`src/rtl/exe_stage_unit.sv`:
```
// Execute stage: ID/EX pipeline register, 32-bit ALU with NZCV status,
// branch target resolution and the EX/MEM register feeding the memory stage.
module exe_stage_unit #(
    parameter int WIDTH      = 32,
    parameter int REG_ADDR_W = 4
) (
    input  logic                  clk,
    input  logic                  rst,
    input  logic                  mem_stall,
    input  logic                  flush,
    input  logic                  hazard_bubble,
    input  logic                  id_wb_en,
    input  logic                  id_mem_read_en,
    input  logic                  id_mem_write_en,
    input  logic                  id_b,
    input  logic                  id_s,
    input  logic [3:0]            id_exe_cmd,
    input  logic [WIDTH-1:0]      id_pc,
    input  logic [WIDTH-1:0]      id_val_rn,
    input  logic [WIDTH-1:0]      id_val2,
    input  logic [WIDTH-1:0]      id_val_rm,
    input  logic [REG_ADDR_W-1:0] id_dest,
    input  logic [23:0]           id_imm24,
    output logic                  exe_wb_en,
    output logic                  exe_mem_read_en,
    output logic                  exe_mem_write_en,
    output logic [WIDTH-1:0]      exe_alu_res,
    output logic [WIDTH-1:0]      exe_st_val,
    output logic [REG_ADDR_W-1:0] exe_dest,
    output logic                  branch_taken,
    output logic [WIDTH-1:0]      branch_addr,
    output logic [3:0]            status
);

    localparam logic [3:0] CMD_MOV = 4'b0001;
    localparam logic [3:0] CMD_ADD = 4'b0010;
    localparam logic [3:0] CMD_ADC = 4'b0011;
    localparam logic [3:0] CMD_SUB = 4'b0100;
    localparam logic [3:0] CMD_SBC = 4'b0101;
    localparam logic [3:0] CMD_AND = 4'b0110;
    localparam logic [3:0] CMD_ORR = 4'b0111;
    localparam logic [3:0] CMD_EOR = 4'b1000;
    localparam logic [3:0] CMD_MVN = 4'b1001;
    localparam int         MSB     = WIDTH - 1;

    logic                  idex_wb_en;
    logic                  idex_mem_read_en;
    logic                  idex_mem_write_en;
    logic                  idex_b;
    logic                  idex_s;
    logic [3:0]            idex_exe_cmd;
    logic [WIDTH-1:0]      idex_pc;
    logic [WIDTH-1:0]      idex_val_rn;
    logic [WIDTH-1:0]      idex_val2;
    logic [WIDTH-1:0]      idex_val_rm;
    logic [REG_ADDR_W-1:0] idex_dest;
    logic [23:0]           idex_imm24;

    logic [WIDTH-1:0]      alu_res;
    logic [WIDTH:0]        sum;
    logic                  carry_out;
    logic                  overflow;
    logic                  flag_valid;
    logic                  carry_in;
    logic                  status_we;
    logic [WIDTH-1:0]      branch_offset;

    // A bubble only zeroes control; data fields are loaded anyway since
    // nothing downstream looks at them without a control bit set.
    always_ff @(posedge clk or negedge rst) begin
        if (!rst) begin
            idex_wb_en        <= 1'b0;
            idex_mem_read_en  <= 1'b0;
            idex_mem_write_en <= 1'b0;
            idex_b            <= 1'b0;
            idex_s            <= 1'b0;
            idex_exe_cmd      <= '0;
            idex_pc           <= '0;
            idex_val_rn       <= '0;
            idex_val2         <= '0;
            idex_val_rm       <= '0;
            idex_dest         <= '0;
            idex_imm24        <= '0;
        end else if (!mem_stall) begin
            idex_exe_cmd <= id_exe_cmd;
            idex_pc      <= id_pc;
            idex_val_rn  <= id_val_rn;
            idex_val2    <= id_val2;
            idex_val_rm  <= id_val_rm;
            idex_dest    <= id_dest;
            idex_imm24   <= id_imm24;
            if (flush || hazard_bubble) begin
                idex_wb_en        <= 1'b0;
                idex_mem_read_en  <= 1'b0;
                idex_mem_write_en <= 1'b0;
                idex_b            <= 1'b0;
                idex_s            <= 1'b0;
            end else begin
                idex_wb_en        <= id_wb_en;
                idex_mem_read_en  <= id_mem_read_en;
                idex_mem_write_en <= id_mem_write_en;
                idex_b            <= id_b;
                idex_s            <= id_s;
            end
        end
    end

    assign carry_in = status[1];

    // Subtraction is done as rn + ~val2 + 1 so the carry out is already NOT borrow.
    always_comb begin
        alu_res    = '0;
        sum        = '0;
        carry_out  = status[1];
        overflow   = status[0];
        flag_valid = 1'b1;
        case (idex_exe_cmd)
            CMD_MOV: alu_res = idex_val2;
            CMD_MVN: alu_res = ~idex_val2;
            CMD_AND: alu_res = idex_val_rn & idex_val2;
            CMD_ORR: alu_res = idex_val_rn | idex_val2;
            CMD_EOR: alu_res = idex_val_rn ^ idex_val2;
            CMD_ADD, CMD_ADC: begin
                sum = {1'b0, idex_val_rn} + {1'b0, idex_val2}
                    + (WIDTH+1)'((idex_exe_cmd == CMD_ADC) ? carry_in : 1'b0);
                alu_res   = sum[WIDTH-1:0];
                carry_out = sum[WIDTH];
                overflow  = (idex_val_rn[MSB] == idex_val2[MSB]) &&
                            (alu_res[MSB] != idex_val_rn[MSB]);
            end
            CMD_SUB, CMD_SBC: begin
                sum = {1'b0, idex_val_rn} + {1'b0, ~idex_val2}
                    + (WIDTH+1)'((idex_exe_cmd == CMD_SBC) ? carry_in : 1'b1);
                alu_res   = sum[WIDTH-1:0];
                carry_out = sum[WIDTH];
                overflow  = (idex_val_rn[MSB] != idex_val2[MSB]) &&
                            (alu_res[MSB] != idex_val_rn[MSB]);
            end
            default: flag_valid = 1'b0;
        endcase
    end

    // On loads/stores the S bit selects load vs store, so it must not write flags.
    assign status_we = !mem_stall && idex_s && !idex_mem_read_en &&
                       !idex_mem_write_en && flag_valid;

    always_ff @(posedge clk or negedge rst) begin
        if (!rst) begin
            status <= 4'b0000;
        end else if (status_we) begin
            status <= {alu_res[MSB], (alu_res == '0), carry_out, overflow};
        end
    end

    always_ff @(posedge clk or negedge rst) begin
        if (!rst) begin
            exe_wb_en        <= 1'b0;
            exe_mem_read_en  <= 1'b0;
            exe_mem_write_en <= 1'b0;
            exe_alu_res      <= '0;
            exe_st_val       <= '0;
            exe_dest         <= '0;
        end else if (!mem_stall) begin
            exe_wb_en        <= idex_wb_en;
            exe_mem_read_en  <= idex_mem_read_en;
            exe_mem_write_en <= idex_mem_write_en;
            exe_alu_res      <= alu_res;
            exe_st_val       <= idex_val_rm;
            exe_dest         <= idex_dest;
        end
    end

    assign branch_offset = {{(WIDTH-26){idex_imm24[23]}}, idex_imm24, 2'b00};
    assign branch_addr   = idex_pc + branch_offset;
    assign branch_taken  = idex_b && !mem_stall;

endmodule
```
`config.mk`:
```
export PLATFORM = asap7
export DESIGN_NAME = exe_stage_unit
export DESIGN_NICKNAME = d
export VERILOG_FILES = /design/src/rtl/exe_stage_unit.sv
export SDC_FILE = /design/constraint.sdc
export NUM_CORES = 1
export LEC_CHECK = 0
export BUFFER_PORTS_ARGS = -buffer_cell BUFx4_ASAP7_75t_R
export CAP_MARGIN = 40
export CORE_UTILIZATION = 40
export CORNER = WC
export CTS_CLUSTER_DIAMETER = 40
export DETAILED_ROUTE_END_ITERATION = 6
export PLACE_DENSITY_LB_ADDON = 0.05
export SLEW_MARGIN = 20
export SYNTH_ARGS = -nofsm -noshare
export SYNTH_HDL_FRONTEND = slang
export SYNTH_SLANG_ARGS = --single-unit
```
`constraint.sdc`:
```
# times in ps, capacitances in fF
create_clock -name clk -period 1228 [get_ports clk]
set_input_delay 0 -clock clk [delete_from_list [all_inputs] [get_ports clk]]
set_output_delay 0 -clock clk [all_outputs]
set_load 3 [all_outputs]
```
==> results of run 1 <==
## power breakdown
group,switching (mW),internal [mW],leakage (nW)
logic,0.153,0.177,3090
clock network,0.0723,0.0897,151
registers,0.0258,0.171,576
total,0.251,0.438,3820
## layer usage
metal | wire [microns] | vias up | global-route usage
M7 | 0 | - | 0
M6 | 0 | 0 | 0
M5 | 176 | 0 | 0.0159
M4 | 719 | 205 | 0.0264
M3 | 3900 | 1313 | 0.237
M2 | 3010 | 13100 | 0.267
M1 | - | 9114 | -
## cells in the mapped netlist (23+ instances only)
master / number
OA21x2: 131
AND3x1: 69
AO21x1: 176
XOR2x2: 58
OR4x1: 31
AND2x2: 186
AO32x1: 23
DFFASRHQNx1: 240
AO221x1: 42
AO22x1: 49
INVx1: 211
OA211x2: 25
NOR2x1: 25
BUFx2: 123
OAI21x1: 74
OR2x2: 66
OR3x1: 43
NAND2x1: 215
XNOR2x2: 69
AND4x1: 38
MAJx2: 66
## worst reg2reg max path, stage by stage, from the launching register on
cell and delay [ps]:
DFFASRHQNx1 132, INVx2 37, OR3x1 54, OR3x1 49, INVx1 21, FAx1 37
INVx1 33, FAx1 42, MAJx2 57, MAJx2 52, OA21x2 46, XNOR2x1 32
AND2x2 30, OR5x1 79, OR5x1 79, OR5x1 79, OR5x1 75, OR5x1 80
OAI21x1 15
## sequential cells by signal (all words and copies together), names as in the netlist, 4 cells and up
| register | cells |
|---|---|
| idex_pc | 32 |
| idex_imm24 | 24 |
| exe_alu_res | 32 |
| exe_st_val | 32 |
| idex_val_rm | 32 |
| idex_val_rn | 32 |
| idex_val2 | 32 |
| idex_dest | 4 |
| idex_exe_cmd | 4 |
| exe_dest | 4 |
| status | 4 |
## cells by family after synthesis
kind of cell | Yosys count | share of synthesized area
AND/OR/NAND/NOR | 712 | 0.235
AO/OA/AOI/OAI | 583 | 0.239
buffers and inverters | 368 | 0.0792
flip-flops | 240 | 0.329
XOR/XNOR | 141 | 0.0825
adder cells (fa/ha/maj) | 71 | 0.0350
other | 1 | 0.000158
## path summary, 6_finish.rpt
| path | end | cells after the start |
|---|---|---|
| setup / recovery | status[2] | 18 |
| hold / removal | exe_dest[0] | 6 |
| setup reg to reg | status[2] | 18 |
| hold reg to reg | status[2] | 1 |
| max in group asynchronous | idex_val_rn[24] | 7 |
| min in group clk | exe_st_val[31] | 6 |
## through the flow
step,utilization,worst slack (ps),instances,instance area (sq um),power (mW)
6_report,0.538,157,3446,370,0.693
2_1_floorplan,-,52.2,2355,287,0.426
3_3_place_gp,0.454,181,2740,312,0.497
4_1_cts,0.524,162,3326,360,0.689
3_5_place_dp,0.454,176,2740,312,0.498
5_1_grt,0.538,134,3446,370,0.717
## final cells by class
cell class | count | area (sq um) | area share
clock inverters | 5 | 1.05 | 0.00284
flip-flops and latches | 240 | 91.0 | 0.246
well taps | 243 | 7.09 | 0.0192
inverters | 214 | 9.46 | 0.0256
multi-input cells | 1507 | 164 | 0.443
repair buffers | 972 | 80.5 | 0.218
tie cells | 240 | 10.5 | 0.0284
clock buffers | 25 | 6.56 | 0.0177
==> results.cfg, run 1 <==
[status]
status = completed

[power_and_ir_drop]
peakVddDrop_v = 0.000954
p_leak_nw = 3820
power.density_nw_per_um2 = 1870

[critical_path]
cp.arrival_ps = 1157
critPathKind = register to register
crit_path_end_kind = register
slowest_delay_ps = 132
critical-path-top-delay-family = simple AND/OR/NAND/NOR gates
crit_fanout = 9
required_ps = 1314
crit_buf_inv = 3
slowest_stage = DFFASRHQNx1
regToRegSetupSlack_ps = 157
crit_path_frequent_cell = OR5x1
cp-startpoint = idex_exe_cmd[2]
start_kind = register
cp_cell_sequence = INVx2, OR3x1, OR3x1, INVx1, FAx1, INVx1, FAx1, MAJx2, MAJx2, OA21x2, XNOR2x1, AND2x2, OR5x1, OR5x1, OR5x1, OR5x1, OR5x1, OAI21x1
reg2reg_from = idex_exe_cmd[2]

[timing]
drv_slew = 0
tightest_slew_ps = 250
skew_ps = 13.8
period_share = 0.872
fin_crit_ps = 1071
grt_setup_unrepaired = no
finalHoldViolCount = 0
final-setup-viol-count = 0
fmax_ghz = 0.934
fin_setup_tns_ps = 0
hold_ws_ps = 2.69
slew_headroom = 0.219

[clock_network]
cts_buffer_depth = 3
post-cts-setup-buffers = 0
htreeDepth = 1
cts_root_buffer = BUFx8
hold_buffers = 556
cts_tree = done
cts.sinks = 240
clk_latency_ps = 129
clkTransAtPathRegs_ps = 24
cts_inserted_buffers = 18

[die]
die-area_sq_um = 801
core_sq_um = 687
ioPinCount = 278
fp.dieW_microns = 28.3
rows = 97
die_h_microns = 28.3
initial_utilization = 0.403

[finish]
layout_common_cells = 685 x BUFx2, 275 x BUFx4, 240 x DFFASRHQNx1, 240 x TIEHIx1, 215 x NAND2x1
final_nets = 3368
layout-drive-gt1-share = 0.516
layout_commonest_cell = BUFx2
antenna_cells = 0
nFillCells = 3781
area_growth_pct = 33.7

[grt]
grt_usage = 0.113
overflow = 0
grt_pass1_vias = 21500
grt_pass1_wl_mm = 11.7
grt_max_degree = 85

[route]
dr.first_iter.drc_count = 523
drc = 0
drtAntennaViolNets = 0
wl_per_cell_microns = 2.26
dr.pass1.iters = 4
vias = 23800
routed_via_density = 6.90
wl_mm = 7.80

[synth]
yosys-top-cells-area = DFFASRHQNx1 33%, NAND2x1 6.8%, AND2x2 5.9%
yosysTopAreaCellShare = 0.329
synthCells = 2116
synth_seq_cells = 240
synth_ff_type = DFFASRHQNx1
netlist_area_sq_um = 277
async_reset_ff_frac = 1.00
yosysUniqueCellTypes = 52
synth.avg_cell_area_sq_um = 0.131
yosysSeqAreaShare = 0.329
netlist.top_cell.by_area = DFFASRHQNx1
yosysWarnings = 1

[flow_run]
maxCapViolCount = 0

[placed_design]
io_buffers = 277
place_congestion = 0.594
dp_hpwl_mm = 5.61

[hold_path]
min_path_type = primary input to asynchronous set/reset pin
(Power assumes the default switching activity.)
==> run 2, diff against run 1 <==
--- a/config.mk
+++ b/config.mk
@@ -7,6 +7,7 @@
 export LEC_CHECK = 0
 export BUFFER_PORTS_ARGS = -buffer_cell BUFx4_ASAP7_75t_R
 export CAP_MARGIN = 40
+export CORE_ASPECT_RATIO = 0.75
 export CORE_UTILIZATION = 40
 export CORNER = WC
 export CTS_CLUSTER_DIAMETER = 40
==> run 2 against run 1 <==
  * Register-to-register slack lost 4 ps
  * Sequential share of layout area grew 0.18 points
  * Combinational power is essentially flat
  * Clock-buffer cell count shrank 1
  * Final area shrank 0.71%
  * Non-clock buffer count shrank 2
  * Via count grew 1.6%
  * Highest routed layer unchanged
  * Core utilization shrank 0.36 points
==> results.cfg, run 2 (synthesized netlist as in run 1, its figures left out) <==
[status]
status = completed

[critical_path]
start_kind = register
critPathKind = register to register
crit_fanout = 9
crit_path_end_kind = register
required_ps = 1319
cp.arrival_ps = 1165

[finish]
final_nets = 3365
layout-drive-gt1-share = 0.515
seqCellArea_sq_um = 91.0
area_growth_pct = 32.7
multiInputGateArea_sq_um = 164
fin_util = 0.535
layout_commonest_cell = BUFx2
nFillCells = 3756
antenna_cells = 0
layout_common_cells = 682 x BUFx2, 275 x BUFx4, 240 x DFFASRHQNx1, 240 x TIEHIx1, 215 x NAND2x1

[route]
dr.pass1.iters = 6
vias = 24100
drc = 0
routed_via_density = 7.08
drtAntennaViolNets = 0
wl_mm = 7.84
dr.first_iter.drc_count = 546
wl_per_cell_microns = 2.30

[power_and_ir_drop]
p_clk_frac = 0.223
power.density_nw_per_um2 = 1860
netSwitchingFraction = 0.365
p_leak_nw = 3790
internal-power_uw = 429
pwr-share-comb = 0.486
power.switching_uw = 249
peakVddDrop_v = 0.000880
power_frac_seq = 0.291

[timing]
period_share = 0.875
tightest_slew_ps = 254
hold_ws_ps = 8.13
fin_crit_ps = 1075
slew_headroom = 0.207
fmax_ghz = 0.930
drv_slew = 0
final-setup-viol-count = 0
fin_setup_tns_ps = 0
finalHoldViolCount = 0
grt_setup_unrepaired = no
skew_ps = 12.9

[die]
ioPinCount = 278
die_h_microns = 24.8
die-area_sq_um = 802
initial_utilization = 0.403
fp.dieW_microns = 32.4
rows = 84
core_sq_um = 687

[grt]
grt_pass1_vias = 21600
grt_max_degree = 76
overflow = 0
grt_pass1_wl_mm = 11.7
grt_usage = 0.113

[clock_network]
htreeDepth = 1
post-cts-setup-buffers = 0
clk_latency_ps = 129
cts_root_buffer = BUFx8
clkTransAtPathRegs_ps = 22
cts_tree = done
cts_inserted_buffers = 17
cts.sinks = 240
hold_buffers = 549
cts_buffer_depth = 3

[placed_design]
place_congestion = 0.614
dp_hpwl_mm = 5.65
io_buffers = 277

[hold_path]
min_path_type = primary input to register

[flow_run]
maxCapViolCount = 0
==> run 2: worst paths after layout <==
kind / startpoint / end / slack, ps / cells after the start
worst max register to register: idex_exe_cmd[2] / status[2] / 153 / 18
worst min-delay path: id_exe_cmd[3] / idex_exe_cmd[3] / 8 / 5
min in group asynchronous: rst / idex_imm24[17] / 23 / 6
worst min register to register: status[2] / status[2] / 85 / 1
worst max-delay path: idex_exe_cmd[2] / status[2] / 153 / 18
max in group asynchronous: rst / exe_st_val[14] / 978 / 7
==> run 2: stage by stage <==
stage          instances  cell area [sq um]  power, mW  setup slack (ps)
5_1_grt             3412                367      0.708               126
3_3_place_gp        2709                311      0.496               183
2_1_floorplan       2355                287      0.426              52.2
6_report            3412                367      0.683               153
4_1_cts             3288                358      0.678               161
3_5_place_dp        2709                311      0.498               169
==> run 2: final cells by class <==
type                            count  area share
Clock buffer                       24      0.0164
Tie cell                          240      0.0286
Multi-Input combinational cell   1507       0.446
Clock inverter                      6     0.00163
Timing Repair Buffer              970       0.217
Tap cell                          211      0.0168
Sequential cell                   240       0.248
Inverter                          214      0.0258
==> run 2: worst max-delay path, stage by stage (launching register included) <==
cell	delay [ps]
DFFASRHQNx1	131
INVx2	37
OR3x1	54
OR3x1	48
INVx1	21
FAx1	35
INVx1	33
FAx1	43
MAJx2	56
MAJx2	54
AO32x1	54
AOI211x1	27
OAI21x1	23
OR5x1	82
OR5x1	82
OR5x1	79
OR5x1	75
OR5x1	81
OAI21x1	16
==> run 2: power by group through the flow <==
stage | logic (mW) | registers [mW] | clock network [mW]
after CTS | 0.325 | 0.198 | 0.155
after global placement | 0.296 | 0.201 | 0
final | 0.332 | 0.198 | 0.153
after detailed placement | 0.297 | 0.201 | 0
after floorplan | 0.238 | 0.188 | 0
after global routing | 0.346 | 0.200 | 0.162
==> run 2: per-layer routing <==
metal	global-route usage	vias up	wire, microns
M4	0.0262	229	718
M1	-	9112	-
M3	0.221	1383	3660
M6	0	0	0
M2	0.285	13400	3240
M7	0	-	0
M5	0.0201	0	214
==> run 3, diff against run 2 <==
--- a/config.mk
+++ b/config.mk
@@ -8,7 +8,7 @@
 export BUFFER_PORTS_ARGS = -buffer_cell BUFx4_ASAP7_75t_R
 export CAP_MARGIN = 40
 export CORE_ASPECT_RATIO = 0.75
-export CORE_UTILIZATION = 40
+export CORE_UTILIZATION = 51
 export CORNER = WC
 export CTS_CLUSTER_DIAMETER = 40
 export DETAILED_ROUTE_END_ITERATION = 6
==> run 3 against run 2 <==
  * Non-clock buffer count shrank 8
  * Via count grew 0.97%
  * Worst setup slack gained 5.3 ps
  * Die area shrank 20%
  * Sequential cell count is the same
  * First-iteration DRC count grew 26%
  * Highest routed layer unchanged
  * Global-route usage grew 2.3 points
  * Routed wire length shrank 3.2%
  * Final area shrank 0.21%
  * Final cell count shrank 1.1%
  * Register-to-register slack gained 5 ps
  * Clock power shrank 6%
==> results.cfg, run 3 (synthesized netlist as in run 1, its figures left out) <==
[critical_path]
crit_path_end_kind = register
required_ps = 1313
crit_fanout = 9
start_kind = register
cp.arrival_ps = 1154
critPathKind = register to register

[die]
rows = 74
fp.dieW_microns = 28.9
ioPinCount = 278
core_sq_um = 536
die_h_microns = 22.2
die-area_sq_um = 641
initial_utilization = 0.516

[placed_design]
placed_cells = 2682
dp_hpwl_mm = 5.28
io_buffers = 277
place_congestion = 0.621
place_ws_ps = 174

[grt]
grt.busiest_layer = M2
grt_usage = 0.136
overflow = 0
grt_pass1_vias = 21700
grt_max_degree = 89
use_m4 = 0.0347
m3_usage = 0.277
grt_pass1_wl_mm = 11.3
m2_usage = 0.328

[timing]
hold_ws_ps = 0.753
tightest_slew_ps = 237
fmax_ghz = 0.935
fin_setup_tns_ps = 0
skew_ps = 14.4
fin_crit_ps = 1070
finalHoldViolCount = 0
drv_slew = 0
slew_headroom = 0.258
worst_slack_ps = 158
grt_setup_unrepaired = no
period_share = 0.871
final-setup-viol-count = 0

[clock_network]
cts_inserted_buffers = 16
clkTransAtPathRegs_ps = 25
htreeDepth = 1
clk_latency_ps = 126
cts_buffer_depth = 3
cts_tree = done
cts_root_buffer = BUFx8
cts.sinks = 240

[status]
status = completed

[finish]
fin_util = 0.683
layout_commonest_cell = BUFx2
area_growth_pct = 32.5
layout_common_cells = 669 x BUFx2, 275 x BUFx4, 240 x DFFASRHQNx1, 240 x TIEHIx1, 215 x NAND2x1
final_nets = 3356
instances_no_fill = 3376
layout-drive-gt1-share = 0.514
antenna_cells = 0

[route]
dr.first_iter.drc_count = 686
vias = 24400
wl_per_cell_microns = 2.25
routed_via_density = 7.22
wl_mm = 7.58
drc = 0
drtAntennaViolNets = 0
dr.pass1.iters = 4

[hold_path]
min_path_type = primary input to register

[flow_run]
maxCapViolCount = 0

[power_and_ir_drop]
p_leak_nw = 3790
power.density_nw_per_um2 = 1840
peakVddDrop_v = 0.00179
run 3: cell count changes in the layout (fill, tap and decap cells not counted), moves of 2 or more:
cell,previous run,this run
CKINVDCx5p33,0,2
BUFx10,6,3
BUFx16f,14,17
BUFx2,682,669
run 3: routing by layer:
metal	part of all wire	routed length [microns]
M5	0.030	224
M2	0.37	2800
M7	0	0
M3	0.48	3660
M6	0	0
M4	0.12	896
run 3: per-stage QoR:
stage | power (mW) | instance area (sq um)
5_1_grt | 0.696 | 366
2_1_floorplan | 0.426 | 287
3_5_place_dp | 0.496 | 310
4_1_cts | 0.667 | 357
3_3_place_gp | 0.494 | 310
6_report | 0.674 | 366
run 3: path summary, 6_finish.rpt:
kind	from	to	slack (ps)	cells after the start
worst max-delay path	idex_exe_cmd[2]	status[2]	158	18
worst min-delay path	hazard_bubble	idex_wb_en	0.8	5
worst max register to register	idex_exe_cmd[2]	status[2]	158	18
worst min register to register	status[2]	status[2]	89	1
max in group asynchronous	rst	idex_val_rm[15]	1139	5
min in group asynchronous	rst	idex_val_rn[17]	5	5
run 3: critical path: stages, from the launching register on:
cell and delay (ps):
DFFASRHQNx1 132, INVx2 37, OR3x1 55, OR3x1 47
INVx1 20, FAx1 36, INVx1 34, FAx1 46
MAJx2 57, MAJx2 53, AO32x1 53, AOI211x1 27
OAI21x1 24, OR5x1 82, OR5x1 81, OR5x1 76
OR5x1 73, OR5x1 80, OAI21x1 16
run 3: final cells by class:
type	instances	area, sq um
flip-flops and latches	240	91.0
clock inverters	9	1.34
tie cells	240	10.5
fillers	2745	170
clock buffers	18	5.19
repair buffers	962	79.8
multi-input cells	1507	164
well taps	186	5.42
inverters	214	9.46
run 3: repair_timing:
action | in CTS | in global routing
endpoints found under the hold margin | 280 | 125
setup buffers | 0 | 0
hold buffers | 546 | 116
run 3: where the power goes:
part | switching [mW] | internal (mW) | total, mW | leakage (nW)
registers | 0.0263 | 0.171 | 0.198 | 576
logic | 0.153 | 0.176 | 0.333 | 3080
clock network | 0.0702 | 0.0734 | 0.144 | 128
total | 0.250 | 0.421 | 0.674 | 3790
